**src/rtl/scan_chain_sequencer.sv**
```systemverilog
// Scan chain sequencer: one refresh writes a cell's inputs
// and reads that cell's outputs back from the chain return.
module scan_chain_sequencer #(
  parameter int NUM_DESIGNS = 25,
  parameter int NUM_IOS     = 8,
  parameter int SEL_WIDTH   = 9,
  parameter int HALF_PERIOD = 2
) (
  input  logic                 clk,
  input  logic                 reset,
  input  logic                 start,
  input  logic [SEL_WIDTH-1:0] active_select,
  input  logic [NUM_IOS-1:0]   inputs,
  output logic [NUM_IOS-1:0]   outputs,
  output logic                 ready,
  output logic                 busy,
  output logic                 scan_clk_out,
  output logic                 scan_data_out,
  output logic                 scan_select,
  output logic                 scan_latch_en,
  input  logic                 scan_data_in
);

  localparam int N  = NUM_DESIGNS * NUM_IOS;
  localparam int H  = HALF_PERIOD;
  localparam int PW = $clog2(2 * H);
  localparam int NW = $clog2(N + 1);
  localparam int IW = (NUM_IOS > 1) ? $clog2(NUM_IOS) : 1;
  localparam int AW = SEL_WIDTH + IW;
  localparam int CW = ((AW > NW) ? AW : NW) + 1;

  typedef enum logic [2:0] {
    IDLE, CAPTURE, SHIFT, LATCH, DONE
  } state_t;

  state_t               state_q, state_d;
  logic [PW-1:0]        cnt_q, cnt_d;
  logic [NW-1:0]        n_q, n_d;
  logic [SEL_WIDTH-1:0] sel_q, sel_d;
  logic [NUM_IOS-1:0]   in_q, in_d;
  logic [NUM_IOS-1:0]   shadow_q, shadow_d;
  logic [NUM_IOS-1:0]   out_q, out_d;
  logic                 data_q, data_d;

  logic [CW-1:0]        base;
  logic [CW-1:0]        pos;
  logic [IW-1:0]        off;
  logic                 hit;
  logic                 drive;
  logic                 pulse_end;

  // Chain position of the current shift index relative to the target cell
  assign base  = CW'(sel_q) * CW'(NUM_IOS);
  assign pos   = CW'(N - 1) - CW'(n_q);
  assign hit   = (pos >= base) && (pos < base + CW'(NUM_IOS));
  assign off   = IW'(pos - base);
  assign drive = hit & in_q[off];

  assign pulse_end = (cnt_q == PW'(2 * H - 1));

  assign outputs       = out_q;
  assign ready         = (state_q == DONE);
  assign busy          = (state_q == CAPTURE) ||
                         (state_q == SHIFT) ||
                         (state_q == LATCH);
  assign scan_clk_out  = ((state_q == CAPTURE) ||
                          (state_q == SHIFT)) &&
                         (cnt_q >= PW'(H));
  assign scan_select   = (state_q == CAPTURE);
  assign scan_latch_en = (state_q == LATCH) &&
                         (cnt_q < PW'(H));
  assign scan_data_out = ((state_q == SHIFT) &&
                          (cnt_q == '0)) ? drive : data_q;

  // State and datapath registers
  always_ff @(posedge clk) begin
    if (reset) begin
      state_q  <= IDLE;
      cnt_q    <= '0;
      n_q      <= '0;
      sel_q    <= '0;
      in_q     <= '0;
      shadow_q <= '0;
      out_q    <= '0;
      data_q   <= 1'b0;
    end else begin
      state_q  <= state_d;
      cnt_q    <= cnt_d;
      n_q      <= n_d;
      sel_q    <= sel_d;
      in_q     <= in_d;
      shadow_q <= shadow_d;
      out_q    <= out_d;
      data_q   <= data_d;
    end
  end

  // Next-state sequencing of capture, shift, latch and done
  always_comb begin
    state_d  = state_q;
    cnt_d    = cnt_q;
    n_d      = n_q;
    sel_d    = sel_q;
    in_d     = in_q;
    shadow_d = shadow_q;
    out_d    = out_q;
    data_d   = data_q;
    unique case (state_q)
      IDLE: begin
        if (start) begin
          sel_d    = active_select;
          in_d     = inputs;
          shadow_d = '0;
          cnt_d    = '0;
          n_d      = '0;
          state_d  = CAPTURE;
        end
      end
      CAPTURE: begin
        cnt_d = cnt_q + PW'(1);
        if (pulse_end) begin
          cnt_d   = '0;
          state_d = SHIFT;
        end
      end
      SHIFT: begin
        if (cnt_q == '0)
          data_d = drive;
        if ((cnt_q == PW'(H - 1)) && hit)
          shadow_d[off] = scan_data_in;
        cnt_d = cnt_q + PW'(1);
        if (pulse_end) begin
          cnt_d = '0;
          if (n_q == NW'(N - 1)) begin
            n_d     = '0;
            state_d = LATCH;
          end else begin
            n_d = n_q + NW'(1);
          end
        end
      end
      LATCH: begin
        cnt_d = cnt_q + PW'(1);
        if (pulse_end) begin
          cnt_d   = '0;
          out_d   = shadow_q;
          state_d = DONE;
        end
      end
      DONE: begin
        state_d = IDLE;
      end
      default: begin
        state_d = IDLE;
      end
    endcase
  end

endmodule

```
**config.mk**
```make
export PLATFORM = ihp-sg13g2
export DESIGN_NAME = scan_chain_sequencer
export DESIGN_NICKNAME = d
export VERILOG_FILES = /design/src/rtl/scan_chain_sequencer.sv
export SDC_FILE = /design/constraint.sdc
export NUM_CORES = 1
export LEC_CHECK = 0
export BUFFER_PORTS_ARGS = -buffer_cell sg13g2_buf_2
export CAP_MARGIN = 5
export CORE_MARGIN = 24
export CORE_UTILIZATION = 55
export DETAILED_ROUTE_END_ITERATION = 8
export PLACE_DENSITY = 0.77
export SLEW_MARGIN = 20
export SYNTH_ARGS = -nofsm -noshare
export SYNTH_HDL_FRONTEND = slang
export SYNTH_SLANG_ARGS = --single-unit
```
**constraint.sdc**
```tcl
create_clock -name clk -period 1.67 [get_ports clk]
set_clock_uncertainty 0.15 [all_clocks]
set_input_delay 0.334 -clock clk [delete_from_list [all_inputs] [get_ports clk]]
set_output_delay 0.334 -clock clk [all_outputs]
set_load 0.1 [all_outputs]
```
**ihp-sg13g2_excerpts/config.mk**
```make
# Some lines of ihp-sg13g2/config.mk
# The design's config.mk overrides what is set with ?=.
export DONT_USE_CELLS += \
sg13g2_lgcp_1 \
sg13g2_sighold \
sg13g2_slgcp_1 \
sg13g2_dfrbp_2
export CORE_MARGIN ?= 17.5
export PLACE_DENSITY ?= 0.65
export MIN_ROUTING_LAYER    ?= Metal2
export MAX_ROUTING_LAYER    ?= Metal5
```
**ihp-sg13g2_excerpts/tech.lef**
```lef
# Some lines of ihp-sg13g2/lef/sg13g2_tech.lef
LAYER Metal1
  TYPE ROUTING ;
  DIRECTION HORIZONTAL ;
  PITCH 0.42 ;
  WIDTH 0.16 ;
END Metal1
LAYER Metal2
  TYPE ROUTING ;
  DIRECTION VERTICAL ;
  PITCH 0.48 ;
  WIDTH 0.20 ;
END Metal2
LAYER Metal3
  TYPE ROUTING ;
  DIRECTION HORIZONTAL ;
  PITCH 0.42 ;
  WIDTH 0.20 ;
END Metal3
LAYER Metal4
  TYPE ROUTING ;
  DIRECTION VERTICAL ;
  PITCH 0.48 ;
  WIDTH 0.20 ;
END Metal4
LAYER Metal5
  TYPE ROUTING ;
  DIRECTION HORIZONTAL ;
  PITCH 0.42 ;
  WIDTH 0.20 ;
END Metal5
# Some lines of ihp-sg13g2/lef/sg13g2_stdcell.lef
SITE CoreSite
  CLASS CORE ;
  SIZE 0.48 BY 3.78 ;
END CoreSite
```
**ihp-sg13g2_excerpts/setRC.tcl**
```tcl
# Some lines of ihp-sg13g2/setRC.tcl
# kohm/um and pF/um, for estimates until the routed wires are extracted.
set_layer_rc -layer Metal2 -resistance 2.53519E-03 -capacitance 1.69121E-04
set_layer_rc -layer Metal3 -resistance 1.54329E-03 -capacitance 1.82832E-04
set_layer_rc -layer Metal4 -resistance 6.31424E-04 -capacitance 1.66454E-04
set_layer_rc -layer Metal5 -resistance 6.84051E-04 -capacitance 8.57431E-05
set_wire_rc -signal -resistance 2.07259E-03 -capacitance 1.73072E-04
set_wire_rc -clock -resistance 2.48603E-03 -capacitance 1.44812E-04
```
**ihp-sg13g2_excerpts/cells.lib**
```liberty
/* An excerpt, not the whole library; the values are those that the flow read. Cells: for some kinds
   of gate, the type with the most instances after synthesis of the first run. It also covers part
   of the worst setup path after layout of the first run. Delay tables are given for some arcs of
   that path, cut to the rows and columns near its slews and loads. Of an arc's conditions, only
   those that set its delay on the path are kept. Everything else is left out. */
/* ihp-sg13g2/lib/sg13g2_stdcell_typ_1p20V_25C.lib */
library (sg13g2_stdcell_typ_1p20V_25C) {
  delay_model : table_lookup;
  capacitive_load_unit (1,pf);
  leakage_power_unit : "1pW";
  time_unit : "1ns";
  voltage_unit : "1V";
  input_threshold_pct_fall : 50;
  input_threshold_pct_rise : 50;
  nom_temperature : 25;
  nom_voltage : 1.2;
  output_threshold_pct_fall : 50;
  output_threshold_pct_rise : 50;
  slew_lower_threshold_pct_fall : 20;
  slew_lower_threshold_pct_rise : 20;
  slew_upper_threshold_pct_fall : 80;
  slew_upper_threshold_pct_rise : 80;
  operating_conditions (sg13g2_stdcell_typ_1p20V_25C) {
    process : 1;
    temperature : 25;
    voltage : 1.2;
  }
  lu_table_template (TIMING_DELAY_7x7ds1) {
    variable_1 : input_net_transition;
    variable_2 : total_output_net_capacitance;
  }
  cell (sg13g2_a21oi_1) {
    area : 9.072;
    cell_leakage_power : 114.477;
    pin (Y) {
      direction : "output";
      function : "!((A1*A2)+B1)";
      max_capacitance : 0.3;
    }
    pin (A1) {
      direction : "input";
      capacitance : 0.00301392;
      rise_capacitance : 0.00298592;
      fall_capacitance : 0.00304192;
    }
    pin (A2) {
      direction : "input";
      capacitance : 0.00304949;
      rise_capacitance : 0.00309582;
      fall_capacitance : 0.00300316;
    }
    pin (B1) {
      direction : "input";
      capacitance : 0.00287829;
      rise_capacitance : 0.0029488;
      fall_capacitance : 0.00280779;
    }
  }
  cell (sg13g2_a221oi_1) {
    area : 14.5152;
    pin (Y) {
      direction : "output";
      function : "!((A1*A2)+(B1*B2)+C1)";
      max_capacitance : 0.3;
      timing () {
        related_pin : "A1";
        timing_sense : negative_unate;
        timing_type : combinational;
        when : "(A2 * B1 * !B2 * !C1)";
        cell_rise (TIMING_DELAY_7x7ds1) {
          index_1 ("0.0186, 0.0966, 0.174");
          index_2 ("0.001, 0.0234");
          values ( \
            "0.10679, 0.30735", \
            "0.135137, 0.3378", \
            "0.154811, 0.360753" \
          );
        }
      }
    }
    pin (A1) {
      direction : "input";
      capacitance : 0.00296655;
      rise_capacitance : 0.00294125;
      fall_capacitance : 0.00299185;
    }
    pin (A2) {
      direction : "input";
      capacitance : 0.00300247;
      rise_capacitance : 0.00305076;
      fall_capacitance : 0.00295419;
    }
    pin (B1) {
      direction : "input";
      capacitance : 0.00292453;
      rise_capacitance : 0.00291621;
      fall_capacitance : 0.00293285;
    }
    pin (B2) {
      direction : "input";
      capacitance : 0.00302059;
      rise_capacitance : 0.00308525;
      fall_capacitance : 0.00295594;
    }
    pin (C1) {
      direction : "input";
      capacitance : 0.0028559;
      rise_capacitance : 0.00293337;
      fall_capacitance : 0.00277843;
    }
  }
  cell (sg13g2_buf_16) {
    area : 45.36;
    pin (X) {
      direction : "output";
      function : "A";
      max_capacitance : 4.8;
      timing () {
        related_pin : "A";
        timing_sense : positive_unate;
        timing_type : combinational;
        cell_rise (TIMING_DELAY_7x7ds1) {
          index_1 ("0.0186, 0.0966");
          index_2 ("0.001, 0.3744");
          values ( \
            "0.0559696, 0.129942", \
            "0.09361, 0.168776" \
          );
        }
      }
    }
    pin (A) {
      direction : "input";
      capacitance : 0.0170499;
      rise_capacitance : 0.0173358;
      fall_capacitance : 0.016764;
    }
  }
  cell (sg13g2_dfrbpq_1) {
    area : 48.9888;
    cell_leakage_power : 510.516;
    pin (Q) {
      direction : "output";
      function : "IQ";
      max_capacitance : 0.3;
    }
    pin (CLK) {
      direction : "input";
      capacitance : 0.00276968;
      rise_capacitance : 0.00296935;
      fall_capacitance : 0.00253673;
    }
    pin (D) {
      direction : "input";
      capacitance : 0.00141962;
      rise_capacitance : 0.00140953;
      fall_capacitance : 0.00142972;
    }
    pin (RESET_B) {
      direction : "input";
      capacitance : 0.00508666;
      rise_capacitance : 0.00509659;
      fall_capacitance : 0.00507838;
    }
    ff (IQ,IQN) {
      clear : "RESET_B'";
      clocked_on : "CLK";
      next_state : "D";
    }
  }
  cell (sg13g2_dfrbpq_2) {
    area : 50.8032;
    pin (Q) {
      direction : "output";
      function : "IQ";
      max_capacitance : 0.6;
      timing () {
        related_pin : "CLK";
        timing_sense : non_unate;
        timing_type : rising_edge;
        cell_rise (TIMING_DELAY_7x7ds1) {
          index_1 ("0.0186, 0.0966");
          index_2 ("0.001, 0.0468");
          values ( \
            "0.167479, 0.239245", \
            "0.205028, 0.276785" \
          );
        }
      }
    }
    pin (CLK) {
      direction : "input";
      capacitance : 0.00277906;
      rise_capacitance : 0.00297907;
      fall_capacitance : 0.00254571;
    }
    pin (D) {
      direction : "input";
      capacitance : 0.00142328;
      rise_capacitance : 0.00141333;
      fall_capacitance : 0.00143324;
    }
    pin (RESET_B) {
      direction : "input";
      capacitance : 0.00513072;
      rise_capacitance : 0.00514108;
      fall_capacitance : 0.00512209;
    }
    ff (IQ,IQN) {
      clear : "RESET_B'";
      clocked_on : "CLK";
      next_state : "D";
    }
  }
  cell (sg13g2_nand2_1) {
    area : 7.2576;
    cell_leakage_power : 81.2456;
    pin (Y) {
      direction : "output";
      function : "!(A*B)";
      max_capacitance : 0.3;
    }
    pin (A) {
      direction : "input";
      capacitance : 0.00288593;
      rise_capacitance : 0.00292764;
      fall_capacitance : 0.00284422;
    }
    pin (B) {
      direction : "input";
      capacitance : 0.00297812;
      rise_capacitance : 0.00309603;
      fall_capacitance : 0.0028602;
    }
  }
  cell (sg13g2_nand3_1) {
    area : 9.072;
    pin (Y) {
      direction : "output";
      function : "!(A*B*C)";
      max_capacitance : 0.3;
      timing () {
        related_pin : "C";
        timing_sense : negative_unate;
        timing_type : combinational;
        cell_fall (TIMING_DELAY_7x7ds1) {
          index_1 ("0.0186, 0.0966");
          index_2 ("0.001, 0.0234");
          values ( \
            "0.0571511, 0.192513", \
            "0.0828929, 0.223763" \
          );
        }
      }
    }
    pin (A) {
      direction : "input";
      capacitance : 0.00287977;
      rise_capacitance : 0.00291574;
      fall_capacitance : 0.0028438;
    }
    pin (B) {
      direction : "input";
      capacitance : 0.00300949;
      rise_capacitance : 0.00311491;
      fall_capacitance : 0.00290407;
    }
    pin (C) {
      direction : "input";
      capacitance : 0.00297917;
      rise_capacitance : 0.00310025;
      fall_capacitance : 0.00285809;
    }
  }
}
```
# Yosys cells after proc, flatten, opt, wreduce, memory -nomap -nowiden
# Index checks and enable logic that the tools add are counted.
dict set report word_totals {
  regBits 47
  latchBits 0
  ramBits 0
  romBits 0
  inputBits 21
  output_inout_bits 14
  wordCells 74
  memories 0
}
dict set report op_classes {
  n_addsub 5
  n_mul 0
  div_mod_pow 0
  n_lt_le_gt_ge 6
  n_eq_ne 13
  shifts 0
  n_mux 21
  n_bitwise 1
  n_reduce_logical 20
}
# cell count
set op_table {}
lappend op_table {{2-to-1 mux 8 bit} 4}
lappend op_table {{case mux 8 bit (2 select lines)} 2}
lappend op_table {{2-to-1 mux 3 bit} 5}
lappend op_table {{adder 12 x 4 -> 13 bit (second input constant)} 1}
lappend op_table {{>= comparator 13 x 12 -> 1 bit} 1}
lappend op_table {{< comparator 13 bit} 1}
lappend op_table {{case mux 3 bit (4 select lines)} 1}
lappend op_table {{subtractor 8 x 8 -> 9 bit (first input constant)} 1}
lappend op_table {{adder 8 x 1 -> 8 bit (second input constant)} 1}
lappend op_table {{bitwise mux 8 bit} 1}
lappend op_table {{equality test 8 bit (second input constant)} 1}
lappend op_table {{AND reduction 2 bit} 4}
lappend op_table {{equality test 3 x 2 -> 1 bit (second input constant)} 2}
lappend op_table {{logical AND 1 bit} 6}
lappend op_table {{!= test 2 x 1 -> 1 bit (second input constant)} 3}
lappend op_table {{!= test 2 bit (second input constant)} 3}
lappend op_table {{AND reduction 3 bit} 2}
lappend op_table {{AND reduction 5 bit} 1}
lappend op_table {{< comparator 3 x 4 -> 1 bit (second input constant)} 1}
lappend op_table {{2-to-1 mux 2 bit} 2}
lappend op_table {{case mux 2 bit (2 select lines)} 1}
lappend op_table {{nonzero test 2 bit} 2}
lappend op_table {{binary-select mux 1 bit (select 3 bit)} 1}
lappend op_table {{demux 1 bit (select 3 bit)} 1}
lappend op_table {{15 further kinds} 18}

# Longest topological paths before layout
# Gate-level depths: netlist of the first run.
dict set report depth {
  depth_word 9
  ltp_mapped 8
  mapped_depth_nobuf 6
}

# Worst setup path before layout of the first run
# Ideal clock, no wire load.
dict set report synth_path {
  path_type {register to register}
  start {register n_q[3]}
  end {register data_q}
  setup_ns 0.126
  t_arrival_ns 2.012
  required_ns 1.394
  slack_ns -0.619
  path_stages_with_launch 8
  n_path_buf 1
  path_cell_list {dfrbpq_1 buf_16 or3_1 nor4_2 a221oi_1 nand2b_1 a221oi_1 nor2b_1}
}
dict set report synth_via {
  elab_chain_cells 4
  elab_cells_between_ends 5
  classes_between {add/sub: 1; order compare: 2; bitwise: 1; reduce/logical: 1}
}
# item line_no
set synth_rtl {}
lappend synth_rtl {{from (decl)} 38} ;# logic [NW-1:0] n_q, n_d;
lappend synth_rtl {{from (signal assigned)} 89} ;# n_q <= n_d;
lappend synth_rtl {{subtractor 8 x 8 -> 9 bit *} 54} ;# assign pos = CW'(N - 1) - CW'(n_q);
lappend synth_rtl {{>= comparator 13 x 12 -> 1 bit or < comparator 13 bit (tied branches)} 55} ;# assign hit = (pos >= base) && (pos < base + CW'(NUM_IOS));
lappend synth_rtl {{logical AND 1 bit *} 55}
lappend synth_rtl {{bitwise AND 1 bit *} 57} ;# assign drive = hit & in_q[off];
lappend synth_rtl {{to (signal assigned)} 94} ;# data_q <= data_d;
lappend synth_rtl {{to (decl)} 43} ;# logic data_q, data_d;
# Every way passes the cells marked *; elsewhere a longest branch is shown, timed or not.
# A chain may end at the register's enable or synchronous reset.

# Final worst setup path of the first run
dict set report layout_path {
  start {register n_q[4]}
  end {output scan_data_out}
}
dict set report layout_via {
  elab_chain_cells 5
  elab_cells_between_ends 6
  classes_between {add/sub: 1; order compare: 2; mux: 1; bitwise: 1; reduce/logical: 1}
}
# item line_no
set layout_rtl {}
lappend layout_rtl {{subtractor 8 x 8 -> 9 bit *} 54}
lappend layout_rtl {{>= comparator 13 x 12 -> 1 bit or < comparator 13 bit (tied branches)} 55}
lappend layout_rtl {{logical AND 1 bit *} 55}
lappend layout_rtl {{bitwise AND 1 bit *} 57}
lappend layout_rtl {{2-to-1 mux 1 bit *} 73} ;# (cnt_q == '0)) ? drive : data_q;
lappend layout_rtl {{to (decl)} 18} ;# output logic scan_data_out,
# Marks and branches as above.

# Cells and area after synthesis of the first run, for the excerpt's cell types
# lib_cell count area_um2
set synth_cells_by_type {}
lappend synth_cells_by_type {nand2_1 60 435.5}
lappend synth_cells_by_type {dfrbpq_1 47 2302.5}
lappend synth_cells_by_type {a21oi_1 34 308.4}
lappend synth_cells_by_type {a221oi_1 4 58.1}
lappend synth_cells_by_type {nand3_1 4 36.3}
lappend synth_cells_by_type {buf_16 1 45.4}
lappend synth_cells_by_type {{other types (28)} 142 1444.0}
lappend synth_cells_by_type {total 292 4630.1}

# Worst setup path after layout of the first run, arc by arc
# Extracted parasitics: loads include the wires, and delays are computed at the effective capacitance, not at the whole load.
dict set report layout_launch {
  path_type {register to output}
  launch_clock_arrival_ns 0.2283
}
# lib_cell pins edges input_wire_delay_ns in_slew_ns fanout output_load_pF cell_delay_ns
set layout_arcs {}
lappend layout_arcs {dfrbpq_2 CLK->Q rise->rise 0.0000 0.0457 6 0.0341 0.2321}
lappend layout_arcs {xor2_1 B->X rise->rise 0.0005 0.0797 1 0.0059 0.1280}
lappend layout_arcs {nand3_1 C->Y rise->fall 0.0001 0.0763 1 0.0038 0.0938}
lappend layout_arcs {a221oi_1 B2->Y fall->rise 0.0000 0.0634 2 0.0089 0.1946}
lappend layout_arcs {nand2b_1 B->Y rise->fall 0.0001 0.1747 1 0.0067 0.1067}
lappend layout_arcs {a221oi_1 A1->Y fall->rise 0.0001 0.0669 1 0.0044 0.1550}
lappend layout_arcs {buf_2 A->X rise->rise 0.0000 0.1233 2 0.0208 0.1329}
lappend layout_arcs {buf_16 A->X rise->rise 0.0002 0.0551 1 0.1050 0.0932}
dict set report layout_capture {
  t_arrival_ns 1.3679
  required_ns 1.1860
  slack_ns -0.1819
}

==> results.sh, run 1 <==
export IMPL_status="finished, violations left"
export IMPL_violations="setup timing"
export IMPL_io_buffers=34
export IMPL_grt_usage=0.0592
export IMPL_clkSlewWorstSetupHoldPaths_ps=50
export IMPL_worst_pin_slew_ps=308
export IMPL_seq_area_frac_synth=0.497
export IMPL_die_y_um=140
export IMPL_cp_arrival_ps=1370
export IMPL_finalHoldViolations=0
export IMPL_hold_class="primary input to register"
export IMPL_syn_area_um2=4630
export IMPL_utilization=0.701
export IMPL_rows=23
export IMPL_drt_wl_total_um=7990
export IMPL_grt_overflow=0
export IMPL_worstHoldStart="inputs[7]"
export IMPL_cp_data_required_time_ps=1190
export IMPL_comb_power_share=0.069
export IMPL_critPathTopFamily="compound AO/OA/AOI/OAI gates"
export IMPL_period_needed_ps=1850
export IMPL_period_share=1.11
export IMPL_num_fill_cells=408
export IMPL_cts_max_level=3
export IMPL_cts_tree="done"
export IMPL_fin_ws_ps=-182
export IMPL_wl_metal3_um=3670
export IMPL_worstSetupStartpoint="n_q[4]"
export IMPL_clock_power_share=0.219
export IMPL_drc=0
export IMPL_critPathMostFrequentCell="a221oi_1"
export IMPL_chipWidth_um=140
export IMPL_start_util=0.581
export IMPL_p_leak_uw=0.170
export IMPL_clock_latency_ps=230
export IMPL_clock_root_buffer="buf_4"
export IMPL_p_int_uw=1850
export IMPL_dieArea_um2=19500
export IMPL_start_kind="register"
export IMPL_drtIter0Drc=159
export IMPL_ant_nets=0
export IMPL_syn_area_per_cell_um2=15.9
export IMPL_crit_path_cell_trace="xor2_1 -> nand3_1 -> a221oi_1 -> nand2b_1 -> a221oi_1 -> buf_2 -> buf_16"
export IMPL_multi_input_area_um2=2070
export IMPL_drt_metal2_wl_um=4160
export IMPL_cts_made_buffers=9
export IMPL_switching_power_uw=356
export IMPL_swShare=0.161
export IMPL_critPathKind="register to output port"
export IMPL_synth_cells=292
export IMPL_tapCellCount=0
export IMPL_irDropWorstVdd_v=0.00516
export IMPL_grt_antenna_before_repair=0
export IMPL_whs_ps=122
export IMPL_grt_max_degree=9
export IMPL_drv_fanout=0
export IMPL_coreArea_um2=7970
export IMPL_crit_buf_inv=2
export IMPL_power_uw=2210
export IMPL_drv_cap=0
export IMPL_ys_warn_count=1
export IMPL_seq_power_share=0.711
export IMPL_yosysUniqueCellTypes=34
export IMPL_wl_metal4_um=151
export IMPL_gp_congestion=0.492
export IMPL_grt_pass1_vias=2294
export IMPL_numClockSinks=47
export IMPL_fin_nets=424
export IMPL_regArea_um2=2310
export IMPL_dp_hpwl_um=6220
export IMPL_critPathSlowestCell="dfrbpq_2"
export IMPL_crit_path_end_kind="output port"
export IMPL_clk_path_buf_depth=2
export IMPL_post_drt_wl_per_cell_um=19.6
export IMPL_final_common_cell="nand2_1"
export IMPL_final_cell_mix="60 x nand2_1, 47 x tiehi, 43 x dfrbpq_1, 38 x buf_1"
export IMPL_dr_pass1_iters=4
export IMPL_ios=35
export IMPL_cp_max_fo=6
export IMPL_synth_seq_cells=47
export IMPL_reg2reg_from="n_q[4]"
export IMPL_max_freq_ghz=0.540
export IMPL_relSlewSlack=0.877
export IMPL_syn2layout_area_growth_pct=20.7
export IMPL_diodes=0
export IMPL_cp_slowest_stage_delay_ps=230
export IMPL_avgViaCountPerCell=5.27
export IMPL_slew_viol_final=0
export IMPL_setup_violations=1
export IMPL_rsz0062_at_grt="yes"
export IMPL_final_layout_size_suffix_gt1_frac=0.147
export IMPL_powerDensity_nw_per_um2=395
export IMPL_grt_first_pass_wirelength_um=13200
export IMPL_num_vias=2151
through the flow:
stage | setup slack [ps] | TNS, ps | area (um^2) | std cells
finish | -182 | -182 | 5590 | 408
detailed placement | 2.25 | 0 | 5300 | 385
global route | -326 | -328 | 5590 | 408
floorplan | -589 | -1120 | 4970 | 338
CTS | -176 | -176 | 5570 | 407
global placement | 61.6 | 0 | 5300 | 385
worst reg2reg max path, delay by kind of cell, from the launching register on:
family | cells | stage delay (ps)
AO/OA/AOI/OAI | 3 | 450
buffers and inverters | 1 | 170
flip-flops | 1 | 230
XOR/XNOR | 1 | 130
AND/OR/NAND/NOR | 2 | 280
worst paths after layout:
| path | cells after the start | endpoint | slack (ps) |
|---|---|---|---|
| worst max-delay path | 7 | scan_data_out | -180 |
| worst min-delay path | 3 | in_q[7] | 120 |
| worst max register to register | 7 | shadow_q[2] | 140 |
| worst min register to register | 2 | outputs[1] | 140 |
per-layer routing:
| metal | global-route usage | vias to the layer above | share of wire |
|---|---|---|---|
| Metal2 | 0.142 | 921 | 0.52 |
| Metal4 | 0 | 0 | 0.019 |
| Metal5 | 0 | - | 0 |
| Metal3 | 0.0998 | 30 | 0.46 |
| Metal1 | - | 1200 | - |
what timing repair did:
action                                  CTS  global route
setup buffers                             6             1
hold buffers                              0             0
pin swaps                                 3             1
hold endpoints to repair                  0             0
gates resized for setup                   6             4
endpoints found under the setup margin    1             4
flip-flops by register name (all words and copies together) (netlist names):
signal    flops
cnt_q         2
data_q        1
in_q          8
n_q           8
outputs       8
sel_q         9
shadow_q      8
state_q       3
logic make-up (layout without fill, tap and decap cells):
| group | Yosys count | after routing | share of synthesized area |
|---|---|---|---|
| DFF | 47 | 47 | 0.497 |
| buffers and inverters | 25 | 95 | 0.0576 |
| AOI/OAI and AO/OA | 61 | 61 | 0.130 |
| other | 1 | 47 | 0.00157 |
| muxes | 3 | 3 | 0.0118 |
| and+or+nand+nor | 146 | 146 | 0.274 |
| xor gates and xnor gates | 9 | 9 | 0.0282 |
cell usage after synthesis:
library cell | count | area share
nand3_1 | 4 | 0.0078
buf_4 | 4 | 0.013
nand2_1 | 60 | 0.094
buf_16 | 1 | 0.0098
buf_1 | 8 | 0.013
buf_2 | 1 | 0.0020
and3_1 | 3 | 0.0082
nor4_1 | 2 | 0.0047
nand3b_1 | 4 | 0.011
or3_2 | 2 | 0.0063
a22oi_1 | 6 | 0.014
nor2b_1 | 4 | 0.0078
dfrbpq_1 | 47 | 0.50
or3_1 | 4 | 0.011
a21o_1 | 4 | 0.011
a221oi_1 | 4 | 0.013
and2_1 | 11 | 0.022
a21oi_1 | 34 | 0.067
tiehi | 1 | 0.0016
nand2b_1 | 5 | 0.0098
nand2_2 | 1 | 0.0024
nor4_2 | 3 | 0.014
mux2_1 | 3 | 0.012
nor2_2 | 1 | 0.0024
nor3_1 | 8 | 0.016
inv_1 | 9 | 0.011
or2_1 | 2 | 0.0039
nand4_1 | 2 | 0.0047
nor2_1 | 29 | 0.045
xnor2_1 | 3 | 0.0094
buf_8 | 2 | 0.010
or4_1 | 1 | 0.0031
o21ai_1 | 13 | 0.025
xor2_1 | 6 | 0.019
power by group through the flow:
stage                     clock, uW  sequential, uW  combinational, uW
after floorplan                   0            1590                106
after global placement            0            1590                148
after detailed placement          0            1590                151
after CTS                       501            1570                152
after global routing            550            1570                173
final                           484            1570                153
cell type report:
| class | count | area share |
|---|---|---|
| clock inverter | 1 | 0.000974 |
| clock buffer | 15 | 0.0312 |
| multi-input combinational | 219 | 0.370 |
| sequential | 47 | 0.413 |
| timing repair buffer | 70 | 0.114 |
| tie | 47 | 0.0611 |
| inverter | 9 | 0.00877 |
No activity file was read; power rests on OpenSTA's default activity.
==> inputs of run 2 (changes only) <==
Settings changed: ABC_AREA set to 1.
==> run 2 against run 1 <==
- fmax increased by 0.88%
- area after synthesis fell by 1.3%
- critical endpoint unchanged
- core utilization up 0.88 points
- total power rose by 50%
- clock-buffer cell count down 6
- wire length rose by 2.5%
- the flow still finishes with violations (setup timing)
- clock power fell by 12%
- non-clock buffer count down 6
- hold slack improved by 14 ps
- setup slack better by 16 ps
- via count increased by 6.3%
==> results.sh, run 2 <==
export IMPL_critPathSlowestCell="dfrbpq_2"
export IMPL_final_setup_tns_ps=-308
export IMPL_final_layout_size_suffix_gt1_frac=0.225
export IMPL_period_needed_ps=1840
export IMPL_synth_commonest_cells="53 x nand2_1, 47 x dfrbpq_1, 47 x inv_1"
export IMPL_cts_max_level=3
export IMPL_grt_antenna_before_repair=0
export IMPL_synth_most_common_cell="nand2_1"
export IMPL_reg2reg_depth=17
export IMPL_grt_pass1_vias=2307
export IMPL_irDropWorstVdd_v=0.0115
export IMPL_syn_area_per_cell_um2=14.1
export IMPL_critPathKind="register to output port"
export IMPL_power_uw=3320
export IMPL_p_leak_uw=0.168
export IMPL_dr_pass1_iters=4
export IMPL_setup_violations=2
export IMPL_reg2reg_from="n_q[4]"
export IMPL_cp_slowest_stage_delay_ps=220
export IMPL_num_vias=2286
export IMPL_diodes=0
export IMPL_fin_nets=454
export IMPL_dp_slack_ps=106
export IMPL_avgViaCountPerCell=5.29
export IMPL_fin_ws_ps=-166
export IMPL_place_area_um2=5230
export IMPL_syn2layout_area_growth_pct=22.4
export IMPL_synth_seq_cells=47
export IMPL_post_drt_wl_per_cell_um=18.9
export IMPL_dp_hpwl_um=6260
export IMPL_coreArea_um2=7890
export IMPL_final_cell_mix="47 x tiehi, 44 x a21oi_1, 43 x nand2_1, 41 x inv_1, 38 x dfrbpq_1"
export IMPL_endpoint="scan_data_out"
export IMPL_yosysTopAreaCell="dfrbpq_1"
export IMPL_cp_arrival_ps=1350
export IMPL_top_register="sel_q"
export IMPL_synth_top_flop_cell="dfrbpq_1"
export IMPL_clock_latency_ps=230
export IMPL_crit_path_end_kind="output port"
export IMPL_rsz0062_at_grt="yes"
export IMPL_io_buffers=34
export IMPL_powerDensity_nw_per_um2=593
export IMPL_hold_class="primary input to register"
export IMPL_cp_max_fo=4
export IMPL_crit_reg2reg_capture="data_q"
export IMPL_finalHoldViolations=0
export IMPL_synth_top_area_frac=0.504
export IMPL_numClockSinks=47
export IMPL_rows=23
export IMPL_grt_first_pass_wirelength_um=13200
export IMPL_violations="setup timing"
export IMPL_die_y_um=139
export IMPL_drtIter0Drc=212
export IMPL_fin_area_um2=5600
export IMPL_cts_made_buffers=9
export IMPL_start_util=0.580
export IMPL_slew_viol_final=0
export IMPL_synth_cells=325
export IMPL_largest_reg_flops=9
export IMPL_max_freq_ghz=0.545
export IMPL_worst_pin_slew_ps=255
export IMPL_crit_path_cell_trace="nor2_2 -> nand2_2 -> nand2_1 -> nand2_2 -> nand2_1 -> and3_1 -> nand4_1 -> buf_1 -> nand2_2 -> buf_8"
export IMPL_start_kind="register"
export IMPL_relSlewSlack=0.898
export IMPL_drv_fanout=0
export IMPL_status="finished, violations left"
export IMPL_ys_warn_count=1
export IMPL_drt_wl_total_um=8180
export IMPL_cp_data_required_time_ps=1190
export IMPL_grt_usage=0.0592
export IMPL_ys_top_cells_by_area="dfrbpq_1 50%, a21oi_1 8.9%, nand2_1 8.4%, o21ai_1 6.5%, inv_1 5.6%"
export IMPL_ios=35
export IMPL_ant_nets=0
export IMPL_syn_area_um2=4570
export IMPL_num_fill_cells=401
export IMPL_cts_tree="done"
export IMPL_tapCellCount=0
export IMPL_grt_overflow=0
export IMPL_final_common_cell="tiehi"
export IMPL_dieArea_um2=19400
export IMPL_clk_path_buf_depth=2
export IMPL_gp_congestion=0.488
export IMPL_critPathMostFrequentCell="nand2_2"
export IMPL_drc=0
export IMPL_clkSlewWorstSetupHoldPaths_ps=40
export IMPL_chipWidth_um=139
export IMPL_yosysUniqueCellTypes=23
export IMPL_drv_cap=0
export IMPL_period_share=1.10
export IMPL_clock_root_buffer="buf_4"
export IMPL_worstSetupStartpoint="n_q[4]"
export IMPL_seq_area_frac_synth=0.504
export IMPL_grt_max_degree=9
export IMPL_r2r_slack_ps=-140
[run 2: per-stage QoR]
stage,util,hold WS (ps),std cells
after detailed placement,0.663,128,409
final,0.710,135,432
after CTS,0.697,130,430
after global routing,0.710,120,432
after floorplan,-,116,371
after global placement,0.663,124,409
[run 2: report_power, final]
group          internal (uW)  switching (uW)
Sequential              1780             106
Clock                    200             226
Combinational            306             697
[run 2: logic make-up after synthesis]
group,Yosys count,share of synthesized area
AND/OR/NAND/NOR,132,0.236
AO/OA/AOI/OAI,83,0.167
buffers and inverters,62,0.0913
flip-flops,47,0.504
other,1,0.00159
[run 2: worst min path at each step]
stage	slack [ps]	cells after the start	start	to
floorplan	120	2	sel_q[6]	sel_q[6]
detailed placement	130	2	outputs[5]	outputs[5]
global placement	120	2	outputs[0]	outputs[0]
global route	120	2	reset	state_q[0]
finish	140	2	reset	state_q[0]
CTS	130	2	reset	state_q[0]
[run 2: repair_timing]
item                       4_1_cts  5_1_grt
resized for setup               15       27
pin swaps                        1        9
setup buffers                   11        2
setup endpoints to repair        2       13
hold buffers                     0        0
gates cloned                     0        0
[run 2: metal layers]
| metal | global-route usage | up-vias | routed length, um |
|---|---|---|---|
| Metal1 | - | 1256 | - |
| Metal3 | 0.0943 | 53 | 3560 |
| Metal2 | 0.148 | 974 | 4310 |
| Metal4 | 0.000237 | 3 | 279 |
| Metal5 | 0 | - | 31 |
[run 2: worst max-delay path, delay by kind of cell (launching register included)]
| kind | cells | cell delay, ps |
|---|---|---|
| buf+inv | 2 | 230 |
| flops | 1 | 220 |
| simple gates | 8 | 690 |
[run 2: area by class of cell]
type,instances,area (um^2),share of cell area
multi-input combinational,215,1950,0.349
inverter,49,287,0.0512
sequential,47,2320,0.414
tie,47,341,0.0609
timing repair buffer,64,562,0.100
clock buffer,9,131,0.0233
clock inverter,1,5.44,0.000972
==> inputs of run 3 (changes only) <==
==> constraint.sdc (replaced) <==
create_clock -name clk -period 1.67 [get_ports clk]
set_clock_uncertainty 0.15 [all_clocks]
set_input_delay 0.167 -clock clk [delete_from_list [all_inputs] [get_ports clk]]
set_output_delay 0.167 -clock clk [all_outputs]
set_load 0.1 [all_outputs]
==> run 3 against run 2 <==
- the run now ends clean
- total power rose by 0.24%
- critical path depth did not move
- sequential power barely moved
- register-to-register slack improved by 150 ps
- critical path type unchanged
- largest power group unchanged
- highest routed layer is now Metal4
==> results.sh, run 3 (synthesis gave the netlist of run 2 again) <==
export IMPL_numClockSinks=47
export IMPL_worst_pin_slew_ps=321
export IMPL_chipWidth_um=139
export IMPL_period_needed_ps=1660
export IMPL_rows=23
export IMPL_metal2_usage=0.146
export IMPL_final_cell_mix="48 x nand2_1, 47 x tiehi, 44 x inv_1, 44 x a21oi_1, 38 x dfrbpq_1"
export IMPL_dieArea_um2=19400
export IMPL_die_y_um=139
export IMPL_drt_wl_total_um=8540
export IMPL_crit_reg2reg_capture="data_q"
export IMPL_top_register="sel_q"
export IMPL_seq_power_share=0.567
export IMPL_start_kind="register"
export IMPL_whs_ps=8.67
export IMPL_final_setup_tns_ps=0
export IMPL_dr_pass1_iters=6
export IMPL_place_area_um2=5210
export IMPL_critPathSlowestCell="dfrbpq_2"
export IMPL_p_leak_uw=0.160
export IMPL_regArea_um2=2320
export IMPL_crit_path_cell_trace="nand2_2 -> inv_1 -> nand2_1 -> nand2_1 -> nand3_1 -> nor2_2 -> and3_1 -> nand4_1 -> nand2_1 -> buf_8"
export IMPL_clock_power_share=0.130
export IMPL_irDropWorstVdd_v=0.00597
export IMPL_critPathTopFamily="simple AND/OR/NAND/NOR gates"
export IMPL_post_drt_wl_per_cell_um=19.2
export IMPL_reg2reg_depth=15
export IMPL_drt_metal2_wl_um=4490
export IMPL_ant_nets=0
export IMPL_fin_area_um2=5810
export IMPL_crit_buf_inv=2
export IMPL_start_util=0.580
export IMPL_critPathKind="register to output port"
export IMPL_powerDensity_nw_per_um2=572
export IMPL_clk_path_buf_depth=2
export IMPL_period_share=0.995
export IMPL_coreArea_um2=7890
export IMPL_cts_max_level=3
export IMPL_drtIter0Drc=132
export IMPL_final_common_cell="nand2_1"
export IMPL_grt_usage=0.0602
export IMPL_slew_viol_final=0
export IMPL_finalHoldViolations=0
export IMPL_relSlewSlack=0.872
export IMPL_drv_fanout=0
export IMPL_tapCellCount=0
export IMPL_swShare=0.311
export IMPL_cts_tree="done"
export IMPL_drc=0
export IMPL_hold_class="primary input to register"
export IMPL_cp_slowest_stage_delay_ps=220
export IMPL_clock_latency_ps=230
export IMPL_num_vias=2344
export IMPL_worstSetupStartpoint="n_q[3]"
export IMPL_setup_violations=0
export IMPL_avgViaCountPerCell=5.27
export IMPL_drv_cap=0
export IMPL_reg2reg_from="n_q[3]"
export IMPL_fin_ws_ps=8.11
export IMPL_grt_antenna_before_repair=0
export IMPL_multi_input_area_um2=1930
export IMPL_io_buffers=34
export IMPL_crit_path_end_kind="output port"
export IMPL_final_layout_size_suffix_gt1_frac=0.202
export IMPL_num_fill_cells=372
export IMPL_syn2layout_area_growth_pct=27.1
export IMPL_cp_depth=10
export IMPL_cts_made_buffers=9
export IMPL_rsz0062_at_grt="yes"
export IMPL_clkSlewWorstSetupHoldPaths_ps=50
export IMPL_metal3_usage=0.0978
export IMPL_largest_reg_flops=9
export IMPL_endpoint="scan_data_out"
export IMPL_grt_overflow=0
export IMPL_fin_nets=467
export IMPL_comb_power_share=0.302
export IMPL_critPathMostFrequentCell="nand2_1"
export IMPL_clock_root_buffer="buf_4"
export IMPL_grt_max_degree=9
export IMPL_cp_data_required_time_ps=1350
export IMPL_status="completed"
export IMPL_ios=35
export IMPL_max_freq_ghz=0.602
export IMPL_grt_pass1_vias=2349
export IMPL_cp_max_fo=5
export IMPL_grt_first_pass_wirelength_um=13500
export IMPL_p_int_uw=2290
export IMPL_r2r_slack_ps=8
export IMPL_cp_arrival_ps=1340
export IMPL_switching_power_uw=1040
export IMPL_gp_congestion=0.501
export IMPL_globalRoute_busiestLayer="Metal2"
export IMPL_gr_usage_metal4=0.00237
export IMPL_wl_metal4_um=378
export IMPL_dp_slack_ps=65.0
export IMPL_diodes=0
export IMPL_dp_hpwl_um=6370
export IMPL_wl_metal3_um=3670
run 3: repair_timing:
action                                 CTS  global route
hold buffers                            14             2
setup endpoints to repair                1            11
resized for setup                        4            31
endpoints found under the hold margin   17             2
gates cloned                             0             0
pin swaps                                0             8
setup buffers                            6             4
run 3: through the flow:
stage | std cells | total power [uW] | utilization
finish | 445 | 3330 | 0.737
CTS | 439 | 3290 | 0.715
global placement | 409 | 2810 | 0.661
floorplan | 371 | 2600 | -
global route | 445 | 3510 | 0.737
detailed placement | 409 | 2840 | 0.661
run 3: layer usage:
layer	part of all wire	vias up
Metal2	0.53	1002
Metal3	0.43	57
Metal4	0.044	0
Metal1	-	1285
Metal5	0	-
run 3: power groups by stage:
stage	Sequential (uW)	Clock [uW]	Combinational [uW]
2_1_floorplan	1920	0	687
3_3_place_gp	1890	0	922
3_5_place_dp	1890	0	943
4_1_cts	1870	449	969
5_1_grt	1910	495	1110
6_report	1890	434	1010
run 3: worst register-to-register path, stage delays in order (launching register included):
cell and delay (ps):
dfrbpq_2 220, nand2_2 60, inv_1 30, nand2_1 50
nand2_1 40, nand3_1 100, nor2_2 90, and3_1 120
nand4_1 170, buf_1 110, buf_1 70, buf_1 70
buf_1 60, buf_1 60, buf_2 70, a21oi_2 50
run 3: how the worst min path moves through the flow:
stage / start / end / slack, ps / cells after the start
finish: active_select[4] / sel_q[4] / 9 / 3
global route: active_select[4] / sel_q[4] / 10 / 3
CTS: active_select[7] / sel_q[7] / 1 / 3
detailed placement: outputs[5] / outputs[5] / 130 / 2
global placement: outputs[1] / outputs[1] / 130 / 2
floorplan: reset / state_q[0] / 70 / 1
run 3: cell type report:
class | count | area share
Inverter | 49 | 0.0484
Clock buffer | 9 | 0.0225
Tie cell | 47 | 0.0587
Sequential cell | 47 | 0.399
Timing Repair Buffer | 77 | 0.138
Multi-Input combinational cell | 215 | 0.333
Clock inverter | 1 | 0.000937
